## config.mk

```make
export PLATFORM = ihp-sg13g2
export DESIGN_NAME = perimeter_accumulator
export DESIGN_NICKNAME = d
export VERILOG_FILES = /design/src/rtl/perimeter_pkg.sv /design/src/rtl/perimeter_accumulator.sv
export SDC_FILE = /design/constraint.sdc
export NUM_CORES = 1
export LEC_CHECK = 0
export ABC_AREA = 0
export BUFFER_PORTS_ARGS = -buffer_cell sg13g2_buf_2
export CORE_MARGIN = 20
export CORE_UTILIZATION = 62
export CTS_CLUSTER_SIZE = 6
export DETAILED_ROUTE_END_ITERATION = 7
export PLACE_DENSITY = 0.87
export SETUP_SLACK_MARGIN = 0.1
export SLEW_MARGIN = 10
export SYNTH_ARGS = -nofsm -noshare
export SYNTH_HDL_FRONTEND = slang
export SYNTH_SLANG_ARGS = --single-unit
```

## constraint.sdc

```tcl
create_clock -name clock -period 3 [get_ports clock]
set_clock_uncertainty 0.15 [all_clocks]
set_input_delay 0.3 -clock clock [delete_from_list [all_inputs] [get_ports clock]]
set_output_delay 0.3 -clock clock [all_outputs]
set_load 0.02 [all_outputs]
```

## src/rtl/perimeter_pkg.sv

```systemverilog
// Shared definitions for the perimeter unit and its downstream stages:
// the perimeter result width, the accumulator handshake state encoding and
// a small unsigned max helper.
package perimeter_pkg;

  localparam int PERIM_W = 10;

  typedef enum logic [1:0] {
    S_IN_WAIT = 2'd0,
    S_IN_ACK  = 2'd1,
    S_OUT_RDY = 2'd2,
    S_OUT_ACK = 2'd3
  } acc_state_t;

  function automatic logic [PERIM_W-1:0] max_of(input logic [PERIM_W-1:0] a,
                                                input logic [PERIM_W-1:0] b);
    return (b > a) ? b : a;
  endfunction

endpackage

```

## src/rtl/perimeter_accumulator.sv

```systemverilog
// Downstream accumulator for the perimeter unit. Takes N results over the
// dav_/rfd four-phase handshake, sums them and hands the sum on over the same
// handshake, holding off upstream (rfd_in low) while a sum is pending.
// Optional feature: define PERIMETER_ACCUMULATOR_MAX_EN to add the max_out
// port, which reports the largest sample of each completed group.
module perimeter_accumulator
  import perimeter_pkg::*;
#(
  parameter  int N      = 4,
  parameter  int DATA_W = PERIM_W,
  localparam int SUM_W  = DATA_W + $clog2(N)
) (
  input  logic              clock,
  input  logic              reset_,
  input  logic [DATA_W-1:0] data_in,
  input  logic              dav_in_,
  output logic              rfd_in,
  output logic [SUM_W-1:0]  data_out,
  output logic              dav_out_,
  input  logic              rfd_out
`ifdef PERIMETER_ACCUMULATOR_MAX_EN
  ,
  output logic [DATA_W-1:0] max_out
`endif
);

  localparam int CNT_W = $clog2(N + 1);

  acc_state_t        state;
  logic [SUM_W-1:0]  acc;
  logic [CNT_W-1:0]  cnt;
`ifdef PERIMETER_ACCUMULATOR_MAX_EN
  logic [DATA_W-1:0] max_acc;
`endif

  // Handshake FSM: accept one sample per input four-phase cycle, publish the
  // sum after the N-th sample, clear the group once downstream acknowledges.
  always_ff @(posedge clock or negedge reset_) begin
    if (!reset_) begin
      state    <= S_IN_WAIT;
      rfd_in   <= 1'b1;
      dav_out_ <= 1'b1;
      data_out <= '0;
      acc      <= '0;
      cnt      <= '0;
`ifdef PERIMETER_ACCUMULATOR_MAX_EN
      max_acc  <= '0;
      max_out  <= '0;
`endif
    end else begin
      case (state)
        S_IN_WAIT: begin
          if (!dav_in_) begin
            acc     <= acc + SUM_W'(data_in);
            cnt     <= cnt + CNT_W'(1);
            rfd_in  <= 1'b0;
`ifdef PERIMETER_ACCUMULATOR_MAX_EN
            max_acc <= max_of(max_acc, data_in);
`endif
            state   <= S_IN_ACK;
          end
        end
        // Staying here while dav_in_ is held low keeps a sample from being
        // counted twice.
        S_IN_ACK: begin
          if (dav_in_) begin
            if (cnt == CNT_W'(N)) begin
              data_out <= acc;
`ifdef PERIMETER_ACCUMULATOR_MAX_EN
              max_out  <= max_acc;
`endif
              state    <= S_OUT_RDY;
            end else begin
              rfd_in   <= 1'b1;
              state    <= S_IN_WAIT;
            end
          end
        end
        S_OUT_RDY: begin
          if (rfd_out) begin
            dav_out_ <= 1'b0;
            state    <= S_OUT_ACK;
          end
        end
        // data_out is deliberately not cleared: it holds until the next group.
        S_OUT_ACK: begin
          if (!rfd_out) begin
            dav_out_ <= 1'b1;
            acc      <= '0;
            cnt      <= '0;
`ifdef PERIMETER_ACCUMULATOR_MAX_EN
            max_acc  <= '0;
`endif
            rfd_in   <= 1'b1;
            state    <= S_IN_WAIT;
          end
        end
        default: begin
          state <= S_IN_WAIT;
        end
      endcase
    end
  end

endmodule

```

## ihp-sg13g2_excerpts/config.mk

```make
# From ihp-sg13g2/config.mk (excerpt)
# The design's config.mk overrides what is set with ?=.
export DONT_USE_CELLS += \
sg13g2_lgcp_1 \
sg13g2_sighold \
sg13g2_slgcp_1 \
sg13g2_dfrbp_2
export IO_PLACER_V ?= Metal2
export IO_PLACER_H ?= Metal3
export CORE_MARGIN ?= 17.5
export PLACE_DENSITY ?= 0.65
export MIN_ROUTING_LAYER    ?= Metal2
export MAX_ROUTING_LAYER    ?= Metal5
```

## ihp-sg13g2_excerpts/tech.lef

```lef
# From ihp-sg13g2/lef/sg13g2_tech.lef (excerpt)
LAYER Metal2
  TYPE ROUTING ;
  DIRECTION VERTICAL ;
  PITCH 0.48 ;
  WIDTH 0.20 ;
END Metal2
LAYER Metal3
  TYPE ROUTING ;
  DIRECTION HORIZONTAL ;
  PITCH 0.42 ;
  WIDTH 0.20 ;
END Metal3
LAYER Metal4
  TYPE ROUTING ;
  DIRECTION VERTICAL ;
  PITCH 0.48 ;
  WIDTH 0.20 ;
END Metal4
LAYER Metal5
  TYPE ROUTING ;
  DIRECTION HORIZONTAL ;
  PITCH 0.42 ;
  WIDTH 0.20 ;
END Metal5
# From ihp-sg13g2/lef/sg13g2_stdcell.lef (excerpt)
SITE CoreSite
  CLASS CORE ;
  SIZE 0.48 BY 3.78 ;
END CoreSite
```

## ihp-sg13g2_excerpts/setRC.tcl

```tcl
# From ihp-sg13g2/setRC.tcl (excerpt)
# Resistance in kohm and capacitance in pF, per um of wire. Final timing uses extracted values instead.
set_layer_rc -layer Metal2 -resistance 2.53519E-03 -capacitance 1.69121E-04
set_layer_rc -layer Metal3 -resistance 1.54329E-03 -capacitance 1.82832E-04
set_layer_rc -layer Metal4 -resistance 6.31424E-04 -capacitance 1.66454E-04
set_layer_rc -layer Metal5 -resistance 6.84051E-04 -capacitance 8.57431E-05
set_wire_rc -signal -resistance 2.07259E-03 -capacitance 1.73072E-04
set_wire_rc -clock -resistance 2.48603E-03 -capacitance 1.44812E-04
```

## ihp-sg13g2_excerpts/cells.lib

```liberty
/* An excerpt, not the whole library; the values are those that the flow read. Cells: for some kinds
   of gate, the type with the most total area after synthesis of run 1. Some cells of the worst
   setup path after synthesis of run 1 are included. Some of that path's arcs have their delay
   table, in full. Of an arc's conditions, only those that set its delay on the path are kept. The
   other tables are samples, cut to their first index points. Everything else is left out. */
/* ihp-sg13g2/lib/sg13g2_stdcell_typ_1p20V_25C.lib */
library (sg13g2_stdcell_typ_1p20V_25C) {
  delay_model : table_lookup;
  capacitive_load_unit (1,pf);
  leakage_power_unit : "1pW";
  time_unit : "1ns";
  voltage_unit : "1V";
  nom_temperature : 25;
  nom_voltage : 1.2;
  operating_conditions (sg13g2_stdcell_typ_1p20V_25C) {
    process : 1;
    temperature : 25;
    voltage : 1.2;
  }
  lu_table_template (TIMING_DELAY_7x7ds1) {
    variable_1 : input_net_transition;
    variable_2 : total_output_net_capacitance;
  }
  power_lut_template (passive_POWER_7x1ds1) {
    variable_1 : input_transition_time;
  }
  cell (sg13g2_a22oi_1) {
    area : 10.8486;
    pin (Y) {
      direction : "output";
      function : "!((A1*A2)+(B1*B2))";
      timing () {
        related_pin : "A1";
        timing_sense : negative_unate;
        timing_type : combinational;
        when : "(A2 * B1)";
        cell_fall (TIMING_DELAY_7x7ds1) {
          index_1 ("0.0186, 0.0966, 0.174, 0.3294, 0.6408, 1.263, 2.5074");
          index_2 ("0.001, 0.0234, 0.039, 0.0648, 0.108, 0.18, 0.3");
          values ( \
            "0.0444888, 0.13967, 0.203851, 0.309468, 0.486088, 0.779738, 1.26916", \
            "0.0760862, 0.181709, 0.246306, 0.351995, 0.528418, 0.822452, 1.31172", \
            "0.0964667, 0.219119, 0.286968, 0.394017, 0.570446, 0.864198, 1.35382", \
            "0.125164, 0.278817, 0.357611, 0.473245, 0.653671, 0.947439, 1.43627", \
            "0.165257, 0.368365, 0.467166, 0.605635, 0.80794, 1.11461, 1.60538", \
            "0.218782, 0.495993, 0.626001, 0.805434, 1.05386, 1.40935, 1.93562", \
            "0.289321, 0.667657, 0.847273, 1.08691, 1.41549, 1.86299, 2.49097" \
          );
        }
      }
    }
    pin (A1) {
      direction : "input";
      capacitance : 0.00310361;
      rise_capacitance : 0.00308057;
      fall_capacitance : 0.00312665;
    }
    pin (A2) {
      direction : "input";
      capacitance : 0.00309569;
      rise_capacitance : 0.00314706;
      fall_capacitance : 0.00304433;
    }
    pin (B1) {
      direction : "input";
      capacitance : 0.00303787;
      rise_capacitance : 0.00317505;
      fall_capacitance : 0.0029007;
    }
    pin (B2) {
      direction : "input";
      capacitance : 0.00301539;
      rise_capacitance : 0.00307879;
      fall_capacitance : 0.002952;
    }
  }
  cell (sg13g2_and3_1) {
    area : 12.7008;
    pin (X) {
      direction : "output";
      function : "(A*B*C)";
      timing () {
        related_pin : "B";
        timing_sense : positive_unate;
        timing_type : combinational;
        cell_rise (TIMING_DELAY_7x7ds1) {
          index_1 ("0.0186, 0.0966, 0.174, 0.3294, 0.6408, 1.263, 2.5074");
          index_2 ("0.001, 0.0234, 0.039, 0.0648, 0.108, 0.18, 0.3");
          values ( \
            "0.0991048, 0.174572, 0.218677, 0.290269, 0.409874, 0.608918, 0.940411", \
            "0.129781, 0.205969, 0.250111, 0.321909, 0.441341, 0.640349, 0.971786", \
            "0.152556, 0.230409, 0.27465, 0.346648, 0.466386, 0.665333, 0.997062", \
            "0.186527, 0.267492, 0.311633, 0.383739, 0.503387, 0.701837, 1.03332", \
            "0.234867, 0.322889, 0.367178, 0.438386, 0.558913, 0.758174, 1.09012", \
            "0.300565, 0.402416, 0.448567, 0.520572, 0.640538, 0.838875, 1.17102", \
            "0.391261, 0.51569, 0.567002, 0.641074, 0.761564, 0.960369, 1.2917" \
          );
        }
      }
    }
    pin (A) {
      direction : "input";
      capacitance : 0.00253572;
      rise_capacitance : 0.0025286;
      fall_capacitance : 0.00254283;
    }
    pin (B) {
      direction : "input";
      capacitance : 0.00251441;
      rise_capacitance : 0.00255653;
      fall_capacitance : 0.00247229;
    }
    pin (C) {
      direction : "input";
      capacitance : 0.00252248;
      rise_capacitance : 0.00257661;
      fall_capacitance : 0.00246835;
    }
  }
  cell (sg13g2_dfrbpq_1) {
    area : 48.9888;
    cell_leakage_power : 510.516;
    pin (Q) {
      direction : "output";
      function : "IQ";
    }
    pin (CLK) {
      direction : "input";
      capacitance : 0.00276968;
      rise_capacitance : 0.00296935;
      fall_capacitance : 0.00253673;
      internal_power () {
        rise_power (passive_POWER_7x1ds1) {
          index_1 ("0.0186, 0.0966");
          values ( \
            "0.0110468, 0.0106605" \
          );
        }
      }
    }
    pin (D) {
      direction : "input";
      capacitance : 0.00141962;
      rise_capacitance : 0.00140953;
      fall_capacitance : 0.00142972;
    }
    pin (RESET_B) {
      direction : "input";
      capacitance : 0.00508666;
      rise_capacitance : 0.00509659;
      fall_capacitance : 0.00507838;
    }
    ff (IQ,IQN) {
      clear : "RESET_B'";
      clocked_on : "CLK";
      next_state : "D";
    }
  }
  cell (sg13g2_nor2_1) {
    area : 7.2576;
    cell_leakage_power : 82.9235;
    pin (Y) {
      direction : "output";
      function : "!(A+B)";
    }
    pin (A) {
      direction : "input";
      capacitance : 0.00304068;
      rise_capacitance : 0.00301218;
      fall_capacitance : 0.00306918;
    }
    pin (B) {
      direction : "input";
      capacitance : 0.00291906;
      rise_capacitance : 0.00299277;
      fall_capacitance : 0.00284534;
    }
  }
  cell (sg13g2_o21ai_1) {
    area : 9.072;
    cell_leakage_power : 126.64;
    pin (Y) {
      direction : "output";
      function : "!((A1+A2)*B1)";
    }
    pin (A1) {
      direction : "input";
      capacitance : 0.00337155;
      rise_capacitance : 0.00346418;
      fall_capacitance : 0.00327892;
    }
    pin (A2) {
      direction : "input";
      capacitance : 0.0033406;
      rise_capacitance : 0.00352754;
      fall_capacitance : 0.00315366;
    }
    pin (B1) {
      direction : "input";
      capacitance : 0.00320963;
      rise_capacitance : 0.00329962;
      fall_capacitance : 0.00311964;
    }
  }
}
```

Use of the excerpt's cells after synthesis of run 1

Instances and area:

| cell type                     | count | area of all instances (um^2) |
|---|---|---|
| dfrbpq_1                      | 31    | 1518.7 |
| o21ai_1                       | 24    | 217.7 |
| nor2_1                        | 27    | 196.0 |
| a22oi_1                       | 8     | 86.8 |
| and3_1                        | 1     | 12.7 |
| types not in the excerpt (22) | 126   | 1271.9 |
| total                         | 217   | 3303.7 |

Worst setup path after synthesis of run 1, arc by arc

OpenSTA, ideal clock, no wires.

Path kind: input to register
Arrival at the input port: 0.3000 ns

Arc by arc:

| cell type | pins    | edges        | input slew (ns) | fanout | output load (pF) | cell delay (ns) | output arrival (ns) |
|---|---|---|---|---|---|---|---|
| a22oi_1   | A1 to Y | rise to fall | 0.0000          | 2      | 0.0064           | 0.0591          | 0.3591 |
| o21ai_1   | A1 to Y | fall to rise | 0.0744          | 3      | 0.0091           | 0.1450          | 0.5041 |
| a21o_2    | A2 to X | rise to rise | 0.1281          | 4      | 0.0118           | 0.1531          | 0.6572 |
| and3_1    | B to X  | rise to rise | 0.0437          | 2      | 0.0081           | 0.1330          | 0.7902 |
| mux2_1    | S to X  | rise to fall | 0.0535          | 2      | 0.0058           | 0.1676          | 0.9579 |
| or3_1     | B to X  | fall to fall | 0.0432          | 1      | 0.0030           | 0.1438          | 1.1017 |
| a22oi_1   | A2 to Y | fall to rise | 0.0346          | 1      | 0.0014           | 0.0700          | 1.1717 |

Arrival: 1.1717 ns
Required time: 2.7228 ns
Setup slack: 1.5511 ns

==> results of run 1 <==
-- metal layers --
metal	GRT usage	vias to the layer above	share of wire
Metal1	-	875	-
Metal2	0.173	715	0.54
Metal3	0.107	35	0.44
Metal4	0	0	0.023
Metal5	0	-	0
-- registers in the layout, summed over array words and instances, names as in the netlist --
| signal | count |
|---|---|
| rfd_in | 1 |
| cnt | 3 |
| state | 2 |
| dav_out_ | 1 |
| acc | 12 |
| data_out | 12 |
-- synth_stat cells (3+ instances only) --
master,instances,area (um^2)
dfrbpq_1,31,1520
nor2_1,27,196
o21ai_1,24,218
nand2_1,21,152
a21o_1,11,140
inv_1,10,54.4
nand3_1,10,90.7
nor3_1,10,90.7
mux2_1,9,163
a21oi_1,8,72.6
a22oi_1,8,86.8
and2_1,7,63.5
buf_1,6,43.5
nand2b_1,5,45.4
or2_1,5,45.4
nand4_1,4,43.5
or3_1,4,50.8
xnor2_1,4,58.1
nor4_1,3,32.7
xor2_1,3,43.5
-- cells by family after synthesis --
group	count (synthesis)	share of synthesized area
buffers and inverters	16	0.0297
muxes	9	0.0494
DFF	31	0.460
AOI/OAI and AO/OA	53	0.165
xor gates and xnor gates	7	0.0308
and+or+nand+nor	101	0.265
-- final cells by class --
type	count	area, um^2
Multi-Input combinational cell	170	1690
Sequential cell	31	1520
Fill cell	220	1200
Timing Repair Buffer	39	332
Clock buffer	9	131
Inverter	10	54.4
Clock inverter	1	5.44
-- worst max-delay path by stage --
| stage | start | endpoint | depth (start not counted) |
|---|---|---|---|
| after global routing | state[1] | acc[9] | 7 |
| after detailed placement | data_in[1] | acc[8] | 8 |
| final | acc[1] | acc[8] | 7 |
| after floorplan | data_in[1] | acc[8] | 7 |
| after CTS | state[1] | acc[9] | 7 |
| after global placement | data_in[1] | acc[8] | 8 |
-- power by group through the flow --
stage / Sequential (mW) / Clock [mW] / Combinational (mW)
floorplan: 0.945 / 0 / 0.369
global placement: 0.926 / 0 / 0.550
detailed placement: 0.933 / 0 / 0.565
CTS: 0.927 / 0.206 / 0.568
global route: 0.944 / 0.228 / 0.634
finish: 0.926 / 0.202 / 0.566
-- cell usage in the layout, fill, tap and decap left out --
cell type and n:
mux2_1 9, nand3b_1 1, o21ai_1 24, buf_4 9
nand2b_1 5, nand4_1 4, nor3_1 10, a21o_2 1
buf_1 12, nand3_1 10, xor2_1 3, a22oi_1 8
nor4_1 3, xnor2_1 4, nand2_1 21, dfrbpq_1 31
a21o_1 11, a221oi_1 1, or3_1 4, buf_2 27
and2_1 7, or4_1 1, nor2b_1 1, and3_1 1
nor3_2 1, nor2_1 27, a21oi_1 8, or2_1 5
inv_1 11
-- tightest hold or removal path, cell delays in order (launching register included) --
cell      delay, ps
dfrbpq_1        180
nand2_1          30
o21ai_1          40
==> qor.yml, run 1 <==
pwr:
  p_sw_frac: 0.304
  power_frac_seq: 0.547
  vdd_ir_drop_max_mv: 3.28
  cellPowerDensity_mw_per_mm2: 454
  power.leakage_nw: 97.0
  net-switching-power_uw: 516
  clkPwrFrac: 0.119
  p_comb_frac: 0.334
  internal_power_mw: 1.18
  p_total_mw: 1.69
timing:
  min_period_over_period: 0.508
  max_freq_ghz: 0.656
  drv_fanout: 0
  finalHoldViolations: 0
  relSlewSlack: 0.907
  slew_violations: 0
  rsz0062_at_grt: "no"
  hold-worst-slack_ps: 136
  finalSetupTns_ps: 0
  worstMarginPinSlew_ps: 232
  layout_min_cycle_time_ps: 1520
  setup_viol: 0
  postLayoutSetupSlackWorst_ps: 1480
place:
  port_buffers: 27
  place.gp.congestion: 0.475
  dp_slack_ps: 1370
  dp_hpwl_um: 4470
  dpl-instance-area_mm2: 0.00359
  dp.cells: 250
worst_setup_path:
  cp.arrival_ps: 1460
  path_cells: "a22oi_1, o21ai_1, a21o_2, and3_1, mux2_1, or3_1, a22oi_1"
  slowest_delay_ps: 240
  rrSetupSlack_ps: 1480
  crit_required_ps: 2940
  cp_max_fo: 6
  cp_common_cell: "a22oi_1"
  r2r_cells: 7
  regToRegStartpoint: "acc[1]"
  worst_path_max_delay_cell: "dfrbpq_1"
  crit_type: "flop to flop"
  crit_buf_inv: 0
  startpoint_type: "flop"
  end_kind: "flop"
  timing.rr.end: "acc[8]"
  critPathTopFamily: "compound AO/OA/AOI/OAI gates"
layout:
  diodes: 0
  synthToLayoutAreaGrowth_pct: 12.9
  final_area_mm2: 0.00373
  drive_above_1_share: 0.146
  final_cells: 260
  fin_nets: 275
  fin_util: 0.756
cts:
  post_cts_resized: 0
  clk_pin_slew_worst_paths_ps: 40
  cts-root-buf: "buf_4"
  ctsHoldBuffers: 0
  h-tree-depth: 3
  clock_sinks: 31
  clk_latency_ps: 210
  tritoncts: "done"
  cts_made_buffers: 9
  cts_setup_buffers: 0
  clock_path_buffers: 2
route:
  vias: 1625
  route.metal4.wl_um: 132
  drc: 0
  wl_per_cell_um: 21.7
  dr.pass1.iters: 4
  metal3WireLength_um: 2490
  ant_nets: 0
  wl_metal2_um: 3030
  routed_wl_um: 5650
  vias_per_cell: 6.25
  drt_iter0_drc: 74
min_path:
  whs_path_depth: 2
  hold_start: "data_out[5]"
  hp-class: "flop to flop"
  min_to: "data_out[5]"
die:
  dieWidth_um: 113
  dieHeight_um: 113
  initial_core_util: 0.670
  ios: 28
  tap_cells: 0
  core_mm2: 0.00493
  die_area_mm2: 0.0128
  rows: 18
run_status:
  status: "complete, no violations"
logic_synthesis:
  seq_area_frac_synth: 0.460
  synth_nets: 231
  synth_cell_types: 27
  synth.ff_latch_count: 31
  synthFlopType: "dfrbpq_1"
  syn-cell-area_mm2: 0.00330
  synth.avg_cell_area_um2: 15.2
  syn-instance-count: 217
  synth_warnings: 1
global_route:
  track_usage: 0.0679
  grt_max_degree: 9
  grt_pass1_wl_um: 9450
  overflow: 0
  grt_pass1_vias: 1642
  antenna_found_initial: 0
job:
  max_cap_violations: 0
Note: power is estimated with default switching activity, not from simulation.
==> run 2: changes to the inputs <==
CORE_UTILIZATION = 57   (was 62)
PLACE_DENSITY = 0.81   (was 0.87)
clock period = 1.5 ns   (was 3 ns; I/O delays follow)
==> qor.yml, run 2 (synthesis gave the netlist of run 1 again) <==
run_status:
  status: "complete, no violations"
layout:
  fin_util: 0.728
  top_regs: "acc (12), data_out (12), cnt (3)"
  final_cell_mix: "dfrbpq_1, buf_2, nor2_1"
  fillCellCount: 259
  diodes: 0
  synthToLayoutAreaGrowth_pct: 19.9
  drive_above_1_share: 0.183
  fin_nets: 294
  final_cells: 279
cts:
  cts-root-buf: "buf_4"
  clk_latency_ps: 220
  clk_pin_slew_worst_paths_ps: 40
  h-tree-depth: 3
  clock_sinks: 31
  tritoncts: "done"
  cts_made_buffers: 9
  clock_path_buffers: 2
worst_setup_path:
  crit_type: "flop to flop"
  worst_path_max_delay_cell: "dfrbpq_2"
  cp.arrival_ps: 1340
  cp_common_cell: "a22oi_1"
  crit_buf_inv: 0
  crit_required_ps: 1430
  startpoint_type: "flop"
  critPathTopFamily: "compound AO/OA/AOI/OAI gates"
  cp_max_fo: 5
  path_cells: "a22oi_1, o21ai_1, a21o_2, and3_1, mux2_1, or3_1, a22oi_1"
  slowest_delay_ps: 210
  end_kind: "flop"
place:
  port_buffers: 27
  dp_slack_ps: 19.4
  place.gp.congestion: 0.519
  dp_hpwl_um: 4990
  dp.cells: 254
global_route:
  grt_max_degree: 9
  overflow: 0
  antenna_found_initial: 0
  grt_use_metal3: 0.0997
  metal2_usage: 0.188
  grt_pass1_wl_um: 10500
  grt_pass1_vias: 1627
  track_usage: 0.0690
  gr-max-usage-layer: "Metal2"
  grtUsagemetal4: 0
route:
  vias_per_cell: 6.03
  vias: 1682
  ant_nets: 0
  routed_wl_um: 6460
  drt_iter0_drc: 64
  wl_per_cell_um: 23.1
  drc: 0
  dr.pass1.iters: 4
timing:
  min_period_over_period: 0.936
  worstMarginPinSlew_ps: 252
  max_freq_ghz: 0.713
  setup_viol: 0
  finalSetupTns_ps: 0
  rsz0062_at_grt: "yes"
  slew_violations: 0
  drv_fanout: 0
  layout_min_cycle_time_ps: 1400
  relSlewSlack: 0.900
  postLayoutSetupSlackWorst_ps: 96.5
  finalHoldViolations: 0
die:
  initial_core_util: 0.607
  core_mm2: 0.00545
  dieWidth_um: 116
  tap_cells: 0
  die_area_mm2: 0.0135
  dieHeight_um: 116
  ios: 28
  rows: 19
pwr:
  power.leakage_nw: 116
  vdd_ir_drop_max_mv: 8.75
  cellPowerDensity_mw_per_mm2: 896
job:
  max_cap_violations: 0
min_path:
  hp-class: "primary input to flop"
run 2: cell type report:
type,instances,area (um^2),share of cell area
multi-input cells,170,1710,0.432
flip-flops and latches,31,1520,0.385
repair buffers,58,537,0.136
clock buffers,9,131,0.0330
inverters,10,54.4,0.0137
clock inverters,1,5.44,0.00137
run 2: final timing paths:
check,cells after the start,endpoint,start,slack [ps]
min in group asynchronous,2,data_out[11],reset_,360
max reg2reg,7,acc[8],acc[1],100
min,3,state[1],rfd_out,9
min reg2reg,2,data_out[5],data_out[5],130
max in group asynchronous,3,data_out[3],reset_,540
max,7,acc[8],acc[1],100
run 2: through the flow:
step	area (um^2)	hold slack [ps]	total power, mW
floorplan	3300	90.3	2.63
global placement	3640	121	2.99
detailed placement	3640	126	3.04
CTS	3870	0.656	3.50
global route	3960	3.10	3.76
finish	3960	9.39	3.55
run 2: repair_timing:
action | CTS | global route
setup endpoints to repair | 5 | 22
endpoints found under the hold margin | 3 | 1
setup buffers | 7 | 5
pin swaps | 6 | 9
cloned | 0 | 0
resized for setup | 3 | 11
hold buffers | 2 | 1
run 2: per-layer routing:
layer   vias up  routed length, um
Metal5        -                  0
Metal1      917                  -
Metal2      741               3590
Metal3       24               2750
Metal4        0                112
run 2: worst min-delay path: stages:
cell and delay [ps]:
buf_2 60, o21ai_1 60, nand2_1 40
run 2: report_power, final:
part / internal, mW / switching [mW] / total, mW
Sequential: 1.65 / 0.201 / 1.85
Combinational: 0.572 / 0.714 / 1.29
Clock: 0.221 / 0.192 / 0.413
Total: 2.44 / 1.11 / 3.55
==> run 3: changes to the inputs <==
CORE_UTILIZATION = 62   (was 57)
PLACE_DENSITY = 0.87   (was 0.81)
clock period = 1.65 ns   (was 1.5 ns; I/O delays follow)
==> qor.yml, run 3 (synthesis gave the netlist of run 1 again) <==
run_status:
  status: "complete, no violations"
place:
  dp_slack_ps: 125
  place.gp.congestion: 0.474
  dp.cells: 252
  port_buffers: 27
  dpl-instance-area_mm2: 0.00361
  dp_hpwl_um: 4620
global_route:
  grt_max_degree: 9
  overflow: 0
  grt_pass1_vias: 1635
  antenna_found_initial: 0
  track_usage: 0.0713
  grt_pass1_wl_um: 9720
job:
  max_cap_violations: 0
worst_setup_path:
  end_kind: "flop"
  startpoint_type: "flop"
  critPathTopFamily: "compound AO/OA/AOI/OAI gates"
  path_cells: "a22oi_1, o21ai_1, a21o_2, and3_1, mux2_1, or3_1, a22oi_1"
  cp_common_cell: "a22oi_1"
  rrSetupSlack_ps: 150
  timing.rr.end: "acc[8]"
  cp.arrival_ps: 1440
  crit_start: "acc[0]"
  worst_path_max_delay_cell: "dfrbpq_2"
  crit_type: "flop to flop"
  crit_required_ps: 1590
  endpoint: "acc[8]"
  regToRegStartpoint: "acc[0]"
  crit_buf_inv: 0
  critical_path_depth: 7
  slowest_delay_ps: 220
  cp_max_fo: 7
  r2r_cells: 7
cts:
  cts_made_buffers: 9
  clock_path_buffers: 2
  clk_latency_ps: 220
  cts-root-buf: "buf_4"
  clock_sinks: 31
  h-tree-depth: 3
  tritoncts: "done"
  clk_pin_slew_worst_paths_ps: 40
die:
  core_mm2: 0.00493
  die_area_mm2: 0.0128
  initial_core_util: 0.670
  ios: 28
  rows: 18
  tap_cells: 0
  dieWidth_um: 113
  dieHeight_um: 113
layout:
  top_regs: "acc (12), data_out (12), cnt (3)"
  final_cell_mix: "dfrbpq_1, nor2_1, buf_2"
  ff_latch_area_mm2: 0.00152
  diodes: 0
  fin_nets: 284
  drive_above_1_share: 0.156
  multi_input_area_mm2: 0.00170
  fillCellCount: 218
  final_area_mm2: 0.00382
  final_cells: 269
  final_common_cell: "dfrbpq_1"
  synthToLayoutAreaGrowth_pct: 15.7
pwr:
  power.leakage_nw: 91.5
  p_total_mw: 3.15
  net-switching-power_uw: 982
  power_frac_seq: 0.535
  p_sw_frac: 0.312
  clkPwrFrac: 0.119
  p_comb_frac: 0.346
  vdd_ir_drop_max_mv: 7.60
  cellPowerDensity_mw_per_mm2: 824
  internal_power_mw: 2.17
timing:
  max_freq_ghz: 0.668
  finalSetupTns_ps: 0
  rsz0062_at_grt: "no"
  relSlewSlack: 0.858
  worstMarginPinSlew_ps: 357
  postLayoutSetupSlackWorst_ps: 154
  drv_fanout: 0
  finalHoldViolations: 0
  min_period_over_period: 0.907
  layout_min_cycle_time_ps: 1500
  setup_viol: 0
  slew_violations: 0
route:
  ant_nets: 0
  route.metal4.wl_um: 396
  wl_per_cell_um: 23.1
  drc: 0
  metal3WireLength_um: 2750
  vias_per_cell: 6.41
  routed_wl_um: 6210
  dr.pass1.iters: 4
  drt_iter0_drc: 111
  vias: 1725
  wl_metal2_um: 3060
min_path:
  whs_path_depth: 3
  hp-class: "primary input to flop"
## run 3: worst register-to-register path, stage by stage, from the launching register on
cell and delay, ps:
dfrbpq_2 220, a22oi_1 90, o21ai_1 170, a21o_2 180, and3_1 150, mux2_1 190
or3_1 160, a22oi_1 80
## run 3: stage by stage
step	hold slack (ps)	util
CTS	2.41	0.762
floorplan	105	-
finish	14.5	0.775
global placement	121	0.731
detailed placement	126	0.731
global route	9.77	0.775
## run 3: power by group through the flow
stage                     clock [mW]  sequential (mW)  combinational (mW)
after global placement             0             1.68                1.01
after detailed placement           0             1.70                1.03
final                          0.374             1.69                1.09
after global routing           0.424             1.72                1.21
after CTS                      0.382             1.69                1.05
after floorplan                    0             1.72               0.671
## run 3: repair_timing
| action | in CTS | in global routing |
|---|---|---|
| setup buffers | 0 | 6 |
| resized for setup | 0 | 4 |
| hold endpoints to repair | 1 | 0 |
| hold buffers | 1 | 0 |
| setup endpoints to repair | 0 | 3 |
## run 3: final cells by class
| class | count | area share |
|---|---|---|
| clock buffers | 9 | 0.0342 |
| clock inverters | 1 | 0.00142 |
| inverters | 10 | 0.0142 |
| multi-input cells | 170 | 0.445 |
| flip-flops and latches | 31 | 0.398 |
| repair buffers | 48 | 0.106 |
## run 3: worst min path at each step
| stage | start | endpoint | slack (ps) |
|---|---|---|---|
| final | rfd_out | dav_out_ | 10 |
| after floorplan | reset_ | acc[0] | 110 |
| after detailed placement | data_out[11] | data_out[11] | 130 |
| after global routing | rfd_out | dav_out_ | 10 |
| after global placement | data_out[11] | data_out[11] | 120 |
| after CTS | rfd_out | dav_out_ | 2 |
## run 3: per-layer routing
layer	up-vias	global-route usage	share of wire
Metal4	0	0	0.064
Metal2	762	0.182	0.49
Metal5	-	0	0
Metal1	898	-	-
Metal3	65	0.112	0.44
